## config.mk

```make
export PLATFORM = ihp-sg13g2
export DESIGN_NAME = decode_stage_pipelined
export DESIGN_NICKNAME = d
export VERILOG_FILES = /design/src/rtl/decode_stage_pipelined.sv
export SDC_FILE = /design/constraint.sdc
export NUM_CORES = 2
export LEC_CHECK = 0
export BUFFER_PORTS_ARGS = -buffer_cell sg13g2_buf_2
export CAP_MARGIN = 20
export CORE_AREA = 18 18 833 836
export DETAILED_ROUTE_END_ITERATION = 10
export DIE_AREA = 0 0 851 854
export PLACE_DENSITY = 0.42
export RECOVER_POWER = 50
export REMOVE_ABC_BUFFERS = 1
export SLEW_MARGIN = 20
export SYNTH_ARGS = -nofsm -noshare
export SYNTH_HDL_FRONTEND = slang
export SYNTH_SLANG_ARGS = --single-unit
```

## constraint.sdc

```tcl
create_clock -name clk -period 55.8 [get_ports clk]
set_clock_uncertainty 0.2 [all_clocks]
set_input_delay 11.16 -clock clk [delete_from_list [all_inputs] [get_ports clk]]
set_output_delay 11.16 -clock clk [all_outputs]
set_load 0.05 [all_outputs]
```

## src/rtl/decode_stage_pipelined.sv

```systemverilog
// Registered instruction-decode stage: control decode, immediate generation,
// register file with optional writeback bypass, and a valid/ready ID/EX register.
module decode_stage_pipelined #(
    parameter int XLEN     = 64,
    parameter int NUM_REGS = 32,
    parameter int BYPASS   = 1
) (
    input  logic            clk,
    input  logic            reset,
    input  logic            flush,
    input  logic            in_valid,
    output logic            in_ready,
    input  logic [31:0]     inst,
    input  logic            wb_en,
    input  logic [4:0]      wb_rd,
    input  logic [XLEN-1:0] wb_data,
    output logic            out_valid,
    input  logic            out_ready,
    output logic [XLEN-1:0] rs1_data,
    output logic [XLEN-1:0] rs2_data,
    output logic [XLEN-1:0] imm_out,
    output logic [4:0]      rd_out,
    output logic [1:0]      alu_op,
    output logic            alu_src,
    output logic            branch,
    output logic            mem_read,
    output logic            mem_write,
    output logic            mem_to_reg,
    output logic            reg_write,
    output logic            illegal
);

    localparam logic [6:0] OPC_R      = 7'b0110011;
    localparam logic [6:0] OPC_I_ALU  = 7'b0010011;
    localparam logic [6:0] OPC_LOAD   = 7'b0000011;
    localparam logic [6:0] OPC_STORE  = 7'b0100011;
    localparam logic [6:0] OPC_BRANCH = 7'b1100011;

    typedef enum logic {
        EMPTY = 1'b0,
        FULL  = 1'b1
    } state_t;

    typedef struct packed {
        logic [XLEN-1:0] rs1;
        logic [XLEN-1:0] rs2;
        logic [XLEN-1:0] imm;
        logic [4:0]      rd;
        logic [1:0]      alu_op;
        logic            alu_src;
        logic            branch;
        logic            mem_read;
        logic            mem_write;
        logic            mem_to_reg;
        logic            reg_write;
        logic            illegal;
    } bundle_t;

    state_t          state_q, state_d;
    bundle_t         bundle_q, bundle_d, dec_s;
    logic [XLEN-1:0] regs_q [NUM_REGS];
    logic [XLEN-1:0] rs1_arr_s, rs2_arr_s;
    logic [4:0]      rs1_idx_s, rs2_idx_s;
    logic            transfer_s;
    logic            unused_funct3_s;

    // Index is architecturally backed (not x0, below NUM_REGS).
    function automatic logic idx_valid(input logic [4:0] idx);
        return (idx != 5'd0) && ({27'd0, idx} < 32'(NUM_REGS));
    endfunction

    assign rs1_idx_s       = inst[19:15];
    assign rs2_idx_s       = inst[24:20];
    assign unused_funct3_s = ^inst[14:12];

    assign in_ready   = ((state_q == EMPTY) || out_ready) && !flush;
    assign transfer_s = in_valid && in_ready;

    // Register file: x0 and out-of-range indices never take a write.
    always_ff @(posedge clk or posedge reset) begin
        if (reset) begin
            for (int i = 0; i < NUM_REGS; i++) begin
                regs_q[i] <= '0;
            end
        end else begin
            for (int i = 1; i < NUM_REGS; i++) begin
                if (wb_en && (wb_rd == 5'(i))) begin
                    regs_q[i] <= wb_data;
                end else begin
                    regs_q[i] <= regs_q[i];
                end
            end
        end
    end

    // Combinational register reads; unmatched indices fall through to zero.
    always_comb begin
        rs1_arr_s = '0;
        rs2_arr_s = '0;
        for (int i = 1; i < NUM_REGS; i++) begin
            rs1_arr_s = (rs1_idx_s == 5'(i)) ? regs_q[i] : rs1_arr_s;
            rs2_arr_s = (rs2_idx_s == 5'(i)) ? regs_q[i] : rs2_arr_s;
        end
    end

    // Control decode, immediate generation and operand selection with bypass.
    always_comb begin
        dec_s         = '0;
        dec_s.rd      = inst[11:7];
        case (inst[6:0])
            OPC_R: begin
                dec_s.reg_write = 1'b1;
                dec_s.alu_op    = 2'b10;
            end
            OPC_I_ALU: begin
                dec_s.alu_src   = 1'b1;
                dec_s.reg_write = 1'b1;
                dec_s.alu_op    = 2'b10;
                dec_s.imm       = {{(XLEN-12){inst[31]}}, inst[31:20]};
            end
            OPC_LOAD: begin
                dec_s.alu_src    = 1'b1;
                dec_s.mem_to_reg = 1'b1;
                dec_s.reg_write  = 1'b1;
                dec_s.mem_read   = 1'b1;
                dec_s.alu_op     = 2'b00;
                dec_s.imm        = {{(XLEN-12){inst[31]}}, inst[31:20]};
            end
            OPC_STORE: begin
                dec_s.alu_src   = 1'b1;
                dec_s.mem_write = 1'b1;
                dec_s.alu_op    = 2'b00;
                dec_s.imm       = {{(XLEN-12){inst[31]}}, inst[31:25], inst[11:7]};
            end
            OPC_BRANCH: begin
                dec_s.branch = 1'b1;
                dec_s.alu_op = 2'b01;
                dec_s.imm    = {{(XLEN-13){inst[31]}}, inst[31], inst[7],
                                inst[30:25], inst[11:8], 1'b0};
            end
            default: begin
                dec_s.illegal = 1'b1;
            end
        endcase
        if ((BYPASS != 0) && wb_en && (wb_rd == rs1_idx_s) && idx_valid(rs1_idx_s)) begin
            dec_s.rs1 = wb_data;
        end else begin
            dec_s.rs1 = rs1_arr_s;
        end
        if ((BYPASS != 0) && wb_en && (wb_rd == rs2_idx_s) && idx_valid(rs2_idx_s)) begin
            dec_s.rs2 = wb_data;
        end else begin
            dec_s.rs2 = rs2_arr_s;
        end
    end

    // Occupancy FSM and bundle load; a stalled bundle keeps its captured operands.
    always_comb begin
        state_d  = state_q;
        bundle_d = bundle_q;
        if (transfer_s) begin
            bundle_d = dec_s;
        end else begin
            bundle_d = bundle_q;
        end
        case (state_q)
            EMPTY: begin
                if (transfer_s) begin
                    state_d = FULL;
                end else begin
                    state_d = EMPTY;
                end
            end
            FULL: begin
                if (flush) begin
                    state_d = EMPTY;
                end else if (transfer_s) begin
                    state_d = FULL;
                end else if (out_ready) begin
                    state_d = EMPTY;
                end else begin
                    state_d = FULL;
                end
            end
            default: begin
                state_d = EMPTY;
            end
        endcase
    end

    // ID/EX pipeline register.
    always_ff @(posedge clk or posedge reset) begin
        if (reset) begin
            state_q  <= EMPTY;
            bundle_q <= '0;
        end else begin
            state_q  <= state_d;
            bundle_q <= bundle_d;
        end
    end

    assign out_valid  = (state_q == FULL);
    assign rs1_data   = bundle_q.rs1;
    assign rs2_data   = bundle_q.rs2;
    assign imm_out    = bundle_q.imm;
    assign rd_out     = bundle_q.rd;
    assign alu_op     = bundle_q.alu_op;
    assign alu_src    = bundle_q.alu_src;
    assign branch     = bundle_q.branch;
    assign mem_read   = bundle_q.mem_read;
    assign mem_write  = bundle_q.mem_write;
    assign mem_to_reg = bundle_q.mem_to_reg;
    assign reg_write  = bundle_q.reg_write;
    assign illegal    = bundle_q.illegal;

endmodule

```

## ihp-sg13g2_excerpts/config.mk

```make
# Excerpt of ihp-sg13g2/config.mk
# A value set with ?= is a default, which the design's own settings replace.
export DONT_USE_CELLS += \
sg13g2_lgcp_1 \
sg13g2_sighold \
sg13g2_slgcp_1 \
sg13g2_dfrbp_2
export MIN_ROUTING_LAYER    ?= Metal2
export MAX_ROUTING_LAYER    ?= Metal5
```

## ihp-sg13g2_excerpts/tech.lef

```lef
# Excerpt of ihp-sg13g2/lef/sg13g2_tech.lef
LAYER Metal1
  TYPE ROUTING ;
  DIRECTION HORIZONTAL ;
  PITCH 0.42 ;
  WIDTH 0.16 ;
END Metal1
LAYER Metal2
  TYPE ROUTING ;
  DIRECTION VERTICAL ;
  PITCH 0.48 ;
  WIDTH 0.20 ;
END Metal2
LAYER Metal3
  TYPE ROUTING ;
  DIRECTION HORIZONTAL ;
  PITCH 0.42 ;
  WIDTH 0.20 ;
END Metal3
LAYER Metal4
  TYPE ROUTING ;
  DIRECTION VERTICAL ;
  PITCH 0.48 ;
  WIDTH 0.20 ;
END Metal4
LAYER Metal5
  TYPE ROUTING ;
  DIRECTION HORIZONTAL ;
  PITCH 0.42 ;
  WIDTH 0.20 ;
END Metal5
# Excerpt of ihp-sg13g2/lef/sg13g2_stdcell.lef
SITE CoreSite
  CLASS CORE ;
  SIZE 0.48 BY 3.78 ;
END CoreSite
```

## ihp-sg13g2_excerpts/setRC.tcl

```tcl
# Excerpt of ihp-sg13g2/setRC.tcl
# kohm/um and pF/um, for estimates until the routed wires are extracted.
set_layer_rc -layer Metal2 -resistance 2.53519E-03 -capacitance 1.69121E-04
set_layer_rc -layer Metal3 -resistance 1.54329E-03 -capacitance 1.82832E-04
set_layer_rc -layer Metal4 -resistance 6.31424E-04 -capacitance 1.66454E-04
set_layer_rc -layer Metal5 -resistance 6.84051E-04 -capacitance 8.57431E-05
set_wire_rc -signal -resistance 2.07259E-03 -capacitance 1.73072E-04
set_wire_rc -clock -resistance 2.48603E-03 -capacitance 1.44812E-04
```

## ihp-sg13g2_excerpts/cells.lib

```liberty
/* Parts of the Liberty data used for synthesis and timing (excerpt, values as in the source).
   Cells: for some kinds of gate, the type with the most total area after synthesis. Some cells of
   the worst setup path after synthesis are included. Delay tables are given for some arcs of that
   path, cut to the rows and columns near its slews and loads. Further tables are examples, with
   their first few index points only. Other cells, attributes and tables are omitted. */
/* ihp-sg13g2/lib/sg13g2_stdcell_typ_1p20V_25C.lib */
library (sg13g2_stdcell_typ_1p20V_25C) {
  delay_model : table_lookup;
  capacitive_load_unit (1,pf);
  leakage_power_unit : "1pW";
  time_unit : "1ns";
  voltage_unit : "1V";
  nom_temperature : 25;
  nom_voltage : 1.2;
  operating_conditions (sg13g2_stdcell_typ_1p20V_25C) {
    process : 1;
    temperature : 25;
    voltage : 1.2;
  }
  lu_table_template (TIMING_DELAY_7x7ds1) {
    variable_1 : input_net_transition;
    variable_2 : total_output_net_capacitance;
  }
  power_lut_template (passive_POWER_7x1ds1) {
    variable_1 : input_transition_time;
  }
  cell (sg13g2_a22oi_1) {
    area : 10.8486;
    cell_leakage_power : 138.865;
    pin (Y) {
      direction : "output";
      function : "!((A1*A2)+(B1*B2))";
    }
    pin (A1) {
      direction : "input";
      capacitance : 0.00310361;
    }
    pin (A2) {
      direction : "input";
      capacitance : 0.00309569;
    }
    pin (B1) {
      direction : "input";
      capacitance : 0.00303787;
    }
    pin (B2) {
      direction : "input";
      capacitance : 0.00301539;
    }
  }
  cell (sg13g2_buf_2) {
    area : 9.072;
    pin (X) {
      direction : "output";
      function : "A";
      timing () {
        related_pin : "A";
        timing_sense : positive_unate;
        timing_type : combinational;
        cell_fall (TIMING_DELAY_7x7ds1) {
          index_1 ("0.0186, 0.0966");
          index_2 ("0.001, 0.0468, 0.078");
          values ( \
            "0.0610477, 0.122568, 0.157706", \
            "0.0973287, 0.160149, 0.195372" \
          );
        }
      }
    }
    pin (A) {
      direction : "input";
      capacitance : 0.00261926;
    }
  }
  cell (sg13g2_dfrbpq_1) {
    area : 48.9888;
    cell_leakage_power : 510.516;
    pin (Q) {
      direction : "output";
      function : "IQ";
    }
    pin (CLK) {
      direction : "input";
      capacitance : 0.00276968;
      internal_power () {
        rise_power (passive_POWER_7x1ds1) {
          index_1 ("0.0186, 0.0966, 0.174");
          values ( \
            "0.0110468, 0.0106605, 0.0106869" \
          );
        }
      }
    }
    pin (D) {
      direction : "input";
      capacitance : 0.00141962;
    }
    pin (RESET_B) {
      direction : "input";
      capacitance : 0.00508666;
    }
    ff (IQ,IQN) {
      clear : "RESET_B'";
      clocked_on : "CLK";
      next_state : "D";
    }
  }
  cell (sg13g2_mux2_1) {
    area : 18.144;
    cell_leakage_power : 246.339;
    pin (X) {
      direction : "output";
      function : "(!S*A0)+(S*A1)";
    }
    pin (A0) {
      direction : "input";
      capacitance : 0.00278055;
    }
    pin (A1) {
      direction : "input";
      capacitance : 0.00288461;
    }
    pin (S) {
      direction : "input";
      capacitance : 0.00505031;
    }
  }
  cell (sg13g2_nor2_1) {
    area : 7.2576;
    pin (Y) {
      direction : "output";
      function : "!(A+B)";
      timing () {
        related_pin : "A";
        timing_sense : negative_unate;
        timing_type : combinational;
        cell_rise (TIMING_DELAY_7x7ds1) {
          index_1 ("0.0186, 0.0966");
          index_2 ("0.0234, 0.039, 0.0648, 0.108");
          values ( \
            "0.172917, 0.262696, 0.410879, 0.65908", \
            "0.20404, 0.294121, 0.442904, 0.691418" \
          );
        }
      }
    }
    pin (A) {
      direction : "input";
      capacitance : 0.00304068;
    }
    pin (B) {
      direction : "input";
      capacitance : 0.00291906;
    }
  }
}
```

# Yosys cells after proc, flatten, opt, wreduce, memory -nomap -nowiden
# Index checks and enable logic that the tools add are counted.
# totals
ff_bits,2190
in_bits,107
out_inout_bits,208
word_cells,267
# op_classes
n_eq_ne,100
n_mux,77
bitwise,1
n_reduce_logical,46
# op_table
operator,n
64-bit two-way mux,64
"5-bit equality test, second input constant",48
64-bit case mux with 3 select lines,1
"5-bit by 4-bit equality test with 1-bit output, second input constant",24
"5-bit by 3-bit equality test with 1-bit output, second input constant",12
1-bit logical AND,37
"5-bit by 2-bit equality test with 1-bit output, second input constant",6
"5-bit by 1-bit equality test with 1-bit output, second input constant",3
"7-bit by 6-bit equality test with 1-bit output, second input constant",2
5-bit equality test,2
1-bit two-way mux,10
5-bit nonzero test,2
"7-bit by 2-bit equality test with 1-bit output, second input constant",1
"7-bit by 5-bit equality test with 1-bit output, second input constant",1
"7-bit equality test, second input constant",1
3-bit OR reduction,2
5-bit OR reduction,1
2-bit case mux with 2 select lines,1
2-bit OR reduction,2
1-bit case mux with 2 select lines,1
1-bit logical NOT,1
1-bit logical OR,1
1-bit inverter,1

# Logic depth before layout (Yosys ltp)
# depth
ltp_word,33
ltp_mapped,12
mapped_depth_nobuf,6

# Worst setup path before layout
# Ideal clock, no wire load.
# synth_path
kind,input to output
startpoint,input flush
endpoint,output in_ready
t_arrival_ns,11.556
t_required_ns,44.440
slack_ns,32.884
stages,2
path_buffers,1
cell_sequence,buf_2 -> nor2_1
# synth_between
elab_chain_cells,2
# synth_lines
item,line_no,rtl
"start, declared",10,"input logic flush,"
1-bit logical NOT,76,assign in_ready = ((state_q == EMPTY) || out_ready) && !flush;
1-bit logical AND,76,
"end, declared",12,"output logic in_ready,"
# Every way passes these cells.

# Worst setup path after layout
# layout_path
startpoint,input out_ready
endpoint,output in_ready
# layout_between
elab_chain_cells,2
# layout_lines
item,line_no,rtl
"start, declared",18,"input logic out_ready,"
1-bit logical OR,76,
1-bit logical AND,76,
# Every way passes these cells.

# Cells and area after synthesis, for the excerpt's cell types
# synth_cells_by_type
lib_cell,n,total_area_um2
dfrbpq_1,2138,104738.1
mux2_1,1964,35634.8
a22oi_1,1783,19343.1
buf_2,182,1651.1
nor2_1,124,899.9
other types (34),3158,36298.9
total,9349,198565.9

# Slew, load and delay along the worst setup path after synthesis
# Ideal clock, no wire load.
# synth_launch
kind,input to output
port_arrival_ns,11.1600
# synth_path_arcs
lib_cell,arc,edge_in_out,in_slew_ns,output_load_pF,cell_delay_ns
buf_2,A->X,fall->fall,0.0000,0.0111,0.0659
nor2_1,A->Y,fall->rise,0.0298,0.0500,0.3304
# synth_path_end
t_arrival_ns,11.5564
t_required_ns,44.4400
slack_ns,32.8836

==> flow_metrics.py <==
metrics = {
    "status": {
        "run_status": "complete, but fails checks",
        "violations_in_the_final_reports": "max-fanout violations",
    },
    "floorplan": {
        "floorplan.initialDensity_pct": 29.9,
        "die_area_um2": 727000,
        "core_area_um2": 665000,
        "die_height_um": 854,
        "well_tap_count": 0,
        "design.portCount": 315,
        "row_count": 216,
        "fp.dieW_um": 851,
    },
    "yosys": {
        "ys_seq_area_share_pct": 52.7,
        "ys_seq_elements": 2138,
        "post_synth_instance_area_um2": 199000,
        "synth.yosys.warnings": 1,
        "synth_cells": 9349,
        "netlist-cell-type-count": 39,
        "syn_avg_cell_area_um2": 21.2,
    },
    "detailed_routing": {
        "vias": 96800,
        "drt_drc_violations_left": 0,
        "detail_route.vias_per_cell": 9.19,
        "detail_route.first_pass.iterations": 6,
        "wl_per_cell_um": 85.6,
        "antenna_violating_nets_post_route": 0,
        "drt_wl_total_um": 902000,
        "detail_route.iter0.violations": 12200,
    },
    "critical_path": {
        "worst_setup_path_type": "input pin to output port",
        "worst_case_reg_to_reg_path_depth": 9,
        "max_fo_critical_path": 2,
        "endpoint_kind": "output port",
        "r2r_end": "rs2_data[15]",
        "critical_path.reg2reg.startpoint": "out_valid",
        "crit_path_start_kind": "input pin",
        "critPathRequiredTime_ns": 44.44,
        "timing.critical_path.from": "out_ready",
        "worst-path-stages": 4,
        "internal_reg_to_reg_setup_slack_ns": 51.68,
        "max_stage_delay_on_crit_path_ns": 0.14,
        "worst_setup_path_endpoint": "in_ready",
        "cp_cell_sequence": "buf_1, nor2b_1, nor2_1, buf_2",
        "crit_slowest_cell": "buf_2",
        "cp_top_family": "buffers and inverters",
        "crit_arrival_ns": 11.50,
        "crit_buf_inv": 2,
    },
    "pwr": {
        "peak_supply_drop_uv": 726,
        "pwr-share-seq_pct": 56.9,
        "clk_pwr_share_pct": 34.0,
        "cellInternalPower_mw": 3.66,
        "p_sw_uw": 961,
        "power_switching_share_pct": 20.7,
        "pwr_density_nw_per_um2": 21.8,
        "static-leakage-power_nw": 29600,
        "logic_gate_share_of_total_power_pct": 9.2,
    },
    "timing": {
        "fanout_violations": 5,
        "tightest_slew_ns": 2.05,
        "finalMaxSlewViolations": 0,
        "post-route-period-util_pct": 41.0,
        "slew_headroom_pct": 18.1,
        "max_clock_freq_mhz": 43.7,
        "setup_viol": 0,
        "grt_setup_unrepaired": "false",
        "period_minus_slack_ns": 22.86,
        "fin_setup_tns_ns": 0,
        "finalHoldViolations": 0,
    },
    "global_route": {
        "initial_antenna_violation_count": 24,
        "gr_util_metal2_pct": 31.6,
        "grt_first_pass_wirelength_um": 1140000,
        "globalRoutemetal4Util_pct": 2.53,
        "metal3_usage_pct": 26.8,
        "grt_usage_pct": 15.2,
        "pin_count_of_the_biggest_net_entering_global_routing": 17,
        "grt_busiest_layer": "Metal2",
        "overflow_left_after_global_routing": 0,
        "grt_pass1_vias": 92700,
    },
    "clocking": {
        "cts.reportedPaths.clkPinSlew_ns": 0.02,
        "worst_skew_pair.late_latency_ns": 0.51,
        "cts_hold_buf": 0,
        "ctsRootBufferMaster": "buf_16",
        "cts_htree_levels": 6,
        "clk_path_buf_depth": 4,
        "postCtsSetupRepairBufs": 0,
        "tritoncts": "built",
        "post_cts_resize_count": 0,
        "cts.sink_count": 2138,
        "tritoncts.num_buffers": 337,
    },
    "job": {
        "max-cap-violations": 0,
    },
    "final_layout": {
        "layout-area-overhead-vs-synth_pct": 7.60,
        "final_nets": 10600,
        "regMostFlops": "regs_q",
        "filler_cell_count_in_the_final_layout": 42200,
        "final_cells": 10500,
        "final_layout_size_suffix_gt1_share_pct": 5.33,
        "largest_reg_flops": 1984,
    },
    "placed_design": {
        "buffer_ports.inserted": 311,
        "gp_routability_congestion": 0.562,
        "placed_cells_incl_taps": 10100,
        "hpwlAfterDp_um": 673000,
    },
    "worst_hold_path": {
        "worst_hold_path_type": "flop to flop",
    },
}
per-layer routing:
| metal | up-vias | wire length, um |
|---|---|---|
| Metal1 | 39300 | - |
| Metal5 | - | 14800 |
| Metal2 | 49000 | 371000 |
| Metal4 | 963 | 84000 |
| Metal3 | 7528 | 433000 |
synth_stat cells:
cell type  number  area, um2
nand3b_1       56        711
a22oi_1      1783      19300
buf_8         278       6560
xnor2_1         8        116
buf_4         384       5570
and3_1         56        711
a21oi_1        40        363
or4_1           4       58.1
and2_1         56        508
dfrbpq_1     2138     105000
nor2b_1        40        363
nand3_1       146       1320
nor4_1        132       1440
nor3_2          6       98.0
nor3_1         69        626
a21o_2          1       14.5
inv_2           3       21.8
a21oi_2         5       72.6
mux2_1       1964      35600
or2_2           1       10.9
nand2b_1       62        562
a21o_1         15        191
inv_1          97        528
buf_2         182       1650
and4_1         50        726
or3_1          14        178
nand2b_2        9        131
o21ai_1       376       3410
nand2_1       406       2950
buf_1         340       2470
a221oi_1       64        929
nor4_2          3       65.3
mux4_1          1       38.1
nor2_1        124        900
buf_16         24       1090
nor2b_2         1       12.7
nand4_1       391       4260
nor2_2         11        120
or2_1           9       81.6
worst min path at each step:
stage / start / end / slack, ns / cells after the start
6_report: mem_write / mem_write / 0.08 / 2
5_1_grt: illegal / illegal / 0.11 / 2
4_1_cts: illegal / illegal / 0.08 / 2
3_5_place_dp: illegal / illegal / 0.08 / 2
3_3_place_gp: alu_op[1] / alu_op[1] / 0.07 / 2
2_1_floorplan: regs_q[1471] / regs_q[1471] / 0.07 / 2
power by group through the flow:
stage               clock [mW]  sequential, mW  combinational (mW)
global route              1.59            2.66               0.454
floorplan                    0            2.93               0.234
finish                    1.58            2.64               0.426
global placement             0            2.65               0.423
CTS                       1.53            2.64               0.427
detailed placement           0            2.65               0.426
area by class of cell:
cell class	instances	area, um2	share of cell area [%]
Timing Repair Buffer	1990	14700	6.87
Clock buffer	389	17600	8.26
Clock inverter	2	18.1	0.00849
Multi-Input combinational cell	5903	76000	35.6
Inverter	100	550	0.257
Antenna cell	13	70.8	0.0331
Sequential cell	2138	105000	49.0
worst reg2reg max path, delay by kind of cell (launching register included):
| kind | cells | stage delay, ns |
|---|---|---|
| flip-flops | 1 | 0.18 |
| buffers and inverters | 4 | 2.01 |
| AND/OR/NAND/NOR | 3 | 1.34 |
| AO/OA/AOI/OAI | 2 | 0.27 |
stage by stage:
stage	setup WS, ns	util, %	total power, mW	hold slack, ns	area [um2]
6_report	32.94	32.1	4.65	0.0784	214000
3_3_place_gp	32.92	29.5	3.07	0.0745	196000
2_1_floorplan	8.50	-	3.16	0.0713	181000
5_1_grt	32.90	32.1	4.71	0.109	214000
3_5_place_dp	32.94	29.5	3.07	0.0771	196000
4_1_cts	32.94	32.2	4.60	0.0839	214000
cells by family (layout without fill, tap and decap cells):
group / after synthesis / count (layout) / synth area share, %
AOI/OAI and AO/OA: 2284 / 2284 / 12.2
DFF: 2138 / 2138 / 52.7
muxes: 1965 / 1965 / 18.0
and+or+nand+nor: 1646 / 1646 / 7.97
buffers and inverters: 1308 / 2481 / 9.01
xor gates and xnor gates: 8 / 8 / 0.0585
other: 0 / 13 / 0
cells in the final DEF (no fill, tap or decap), types with 5 or more instances in the layout:
cell type	count
nor2_2	11
nand2b_1	62
nand3b_1	56
buf_1	1861
and3_1	56
a21oi_2	5
nand3_1	146
dfrbpq_1	2138
mux2_1	1964
antennanp	13
nand2b_2	9
nor2_1	124
buf_2	128
and2_1	56
nor3_2	7
nor2b_1	40
nor3_1	68
nand4_1	391
xnor2_1	8
nor4_1	132
o21ai_1	376
a22oi_1	1783
buf_16	389
inv_1	97
nand2_1	406
a221oi_1	64
a21o_1	15
and4_1	50
or3_1	14
or2_1	9
a21oi_1	40
(Power assumes the default switching activity.)
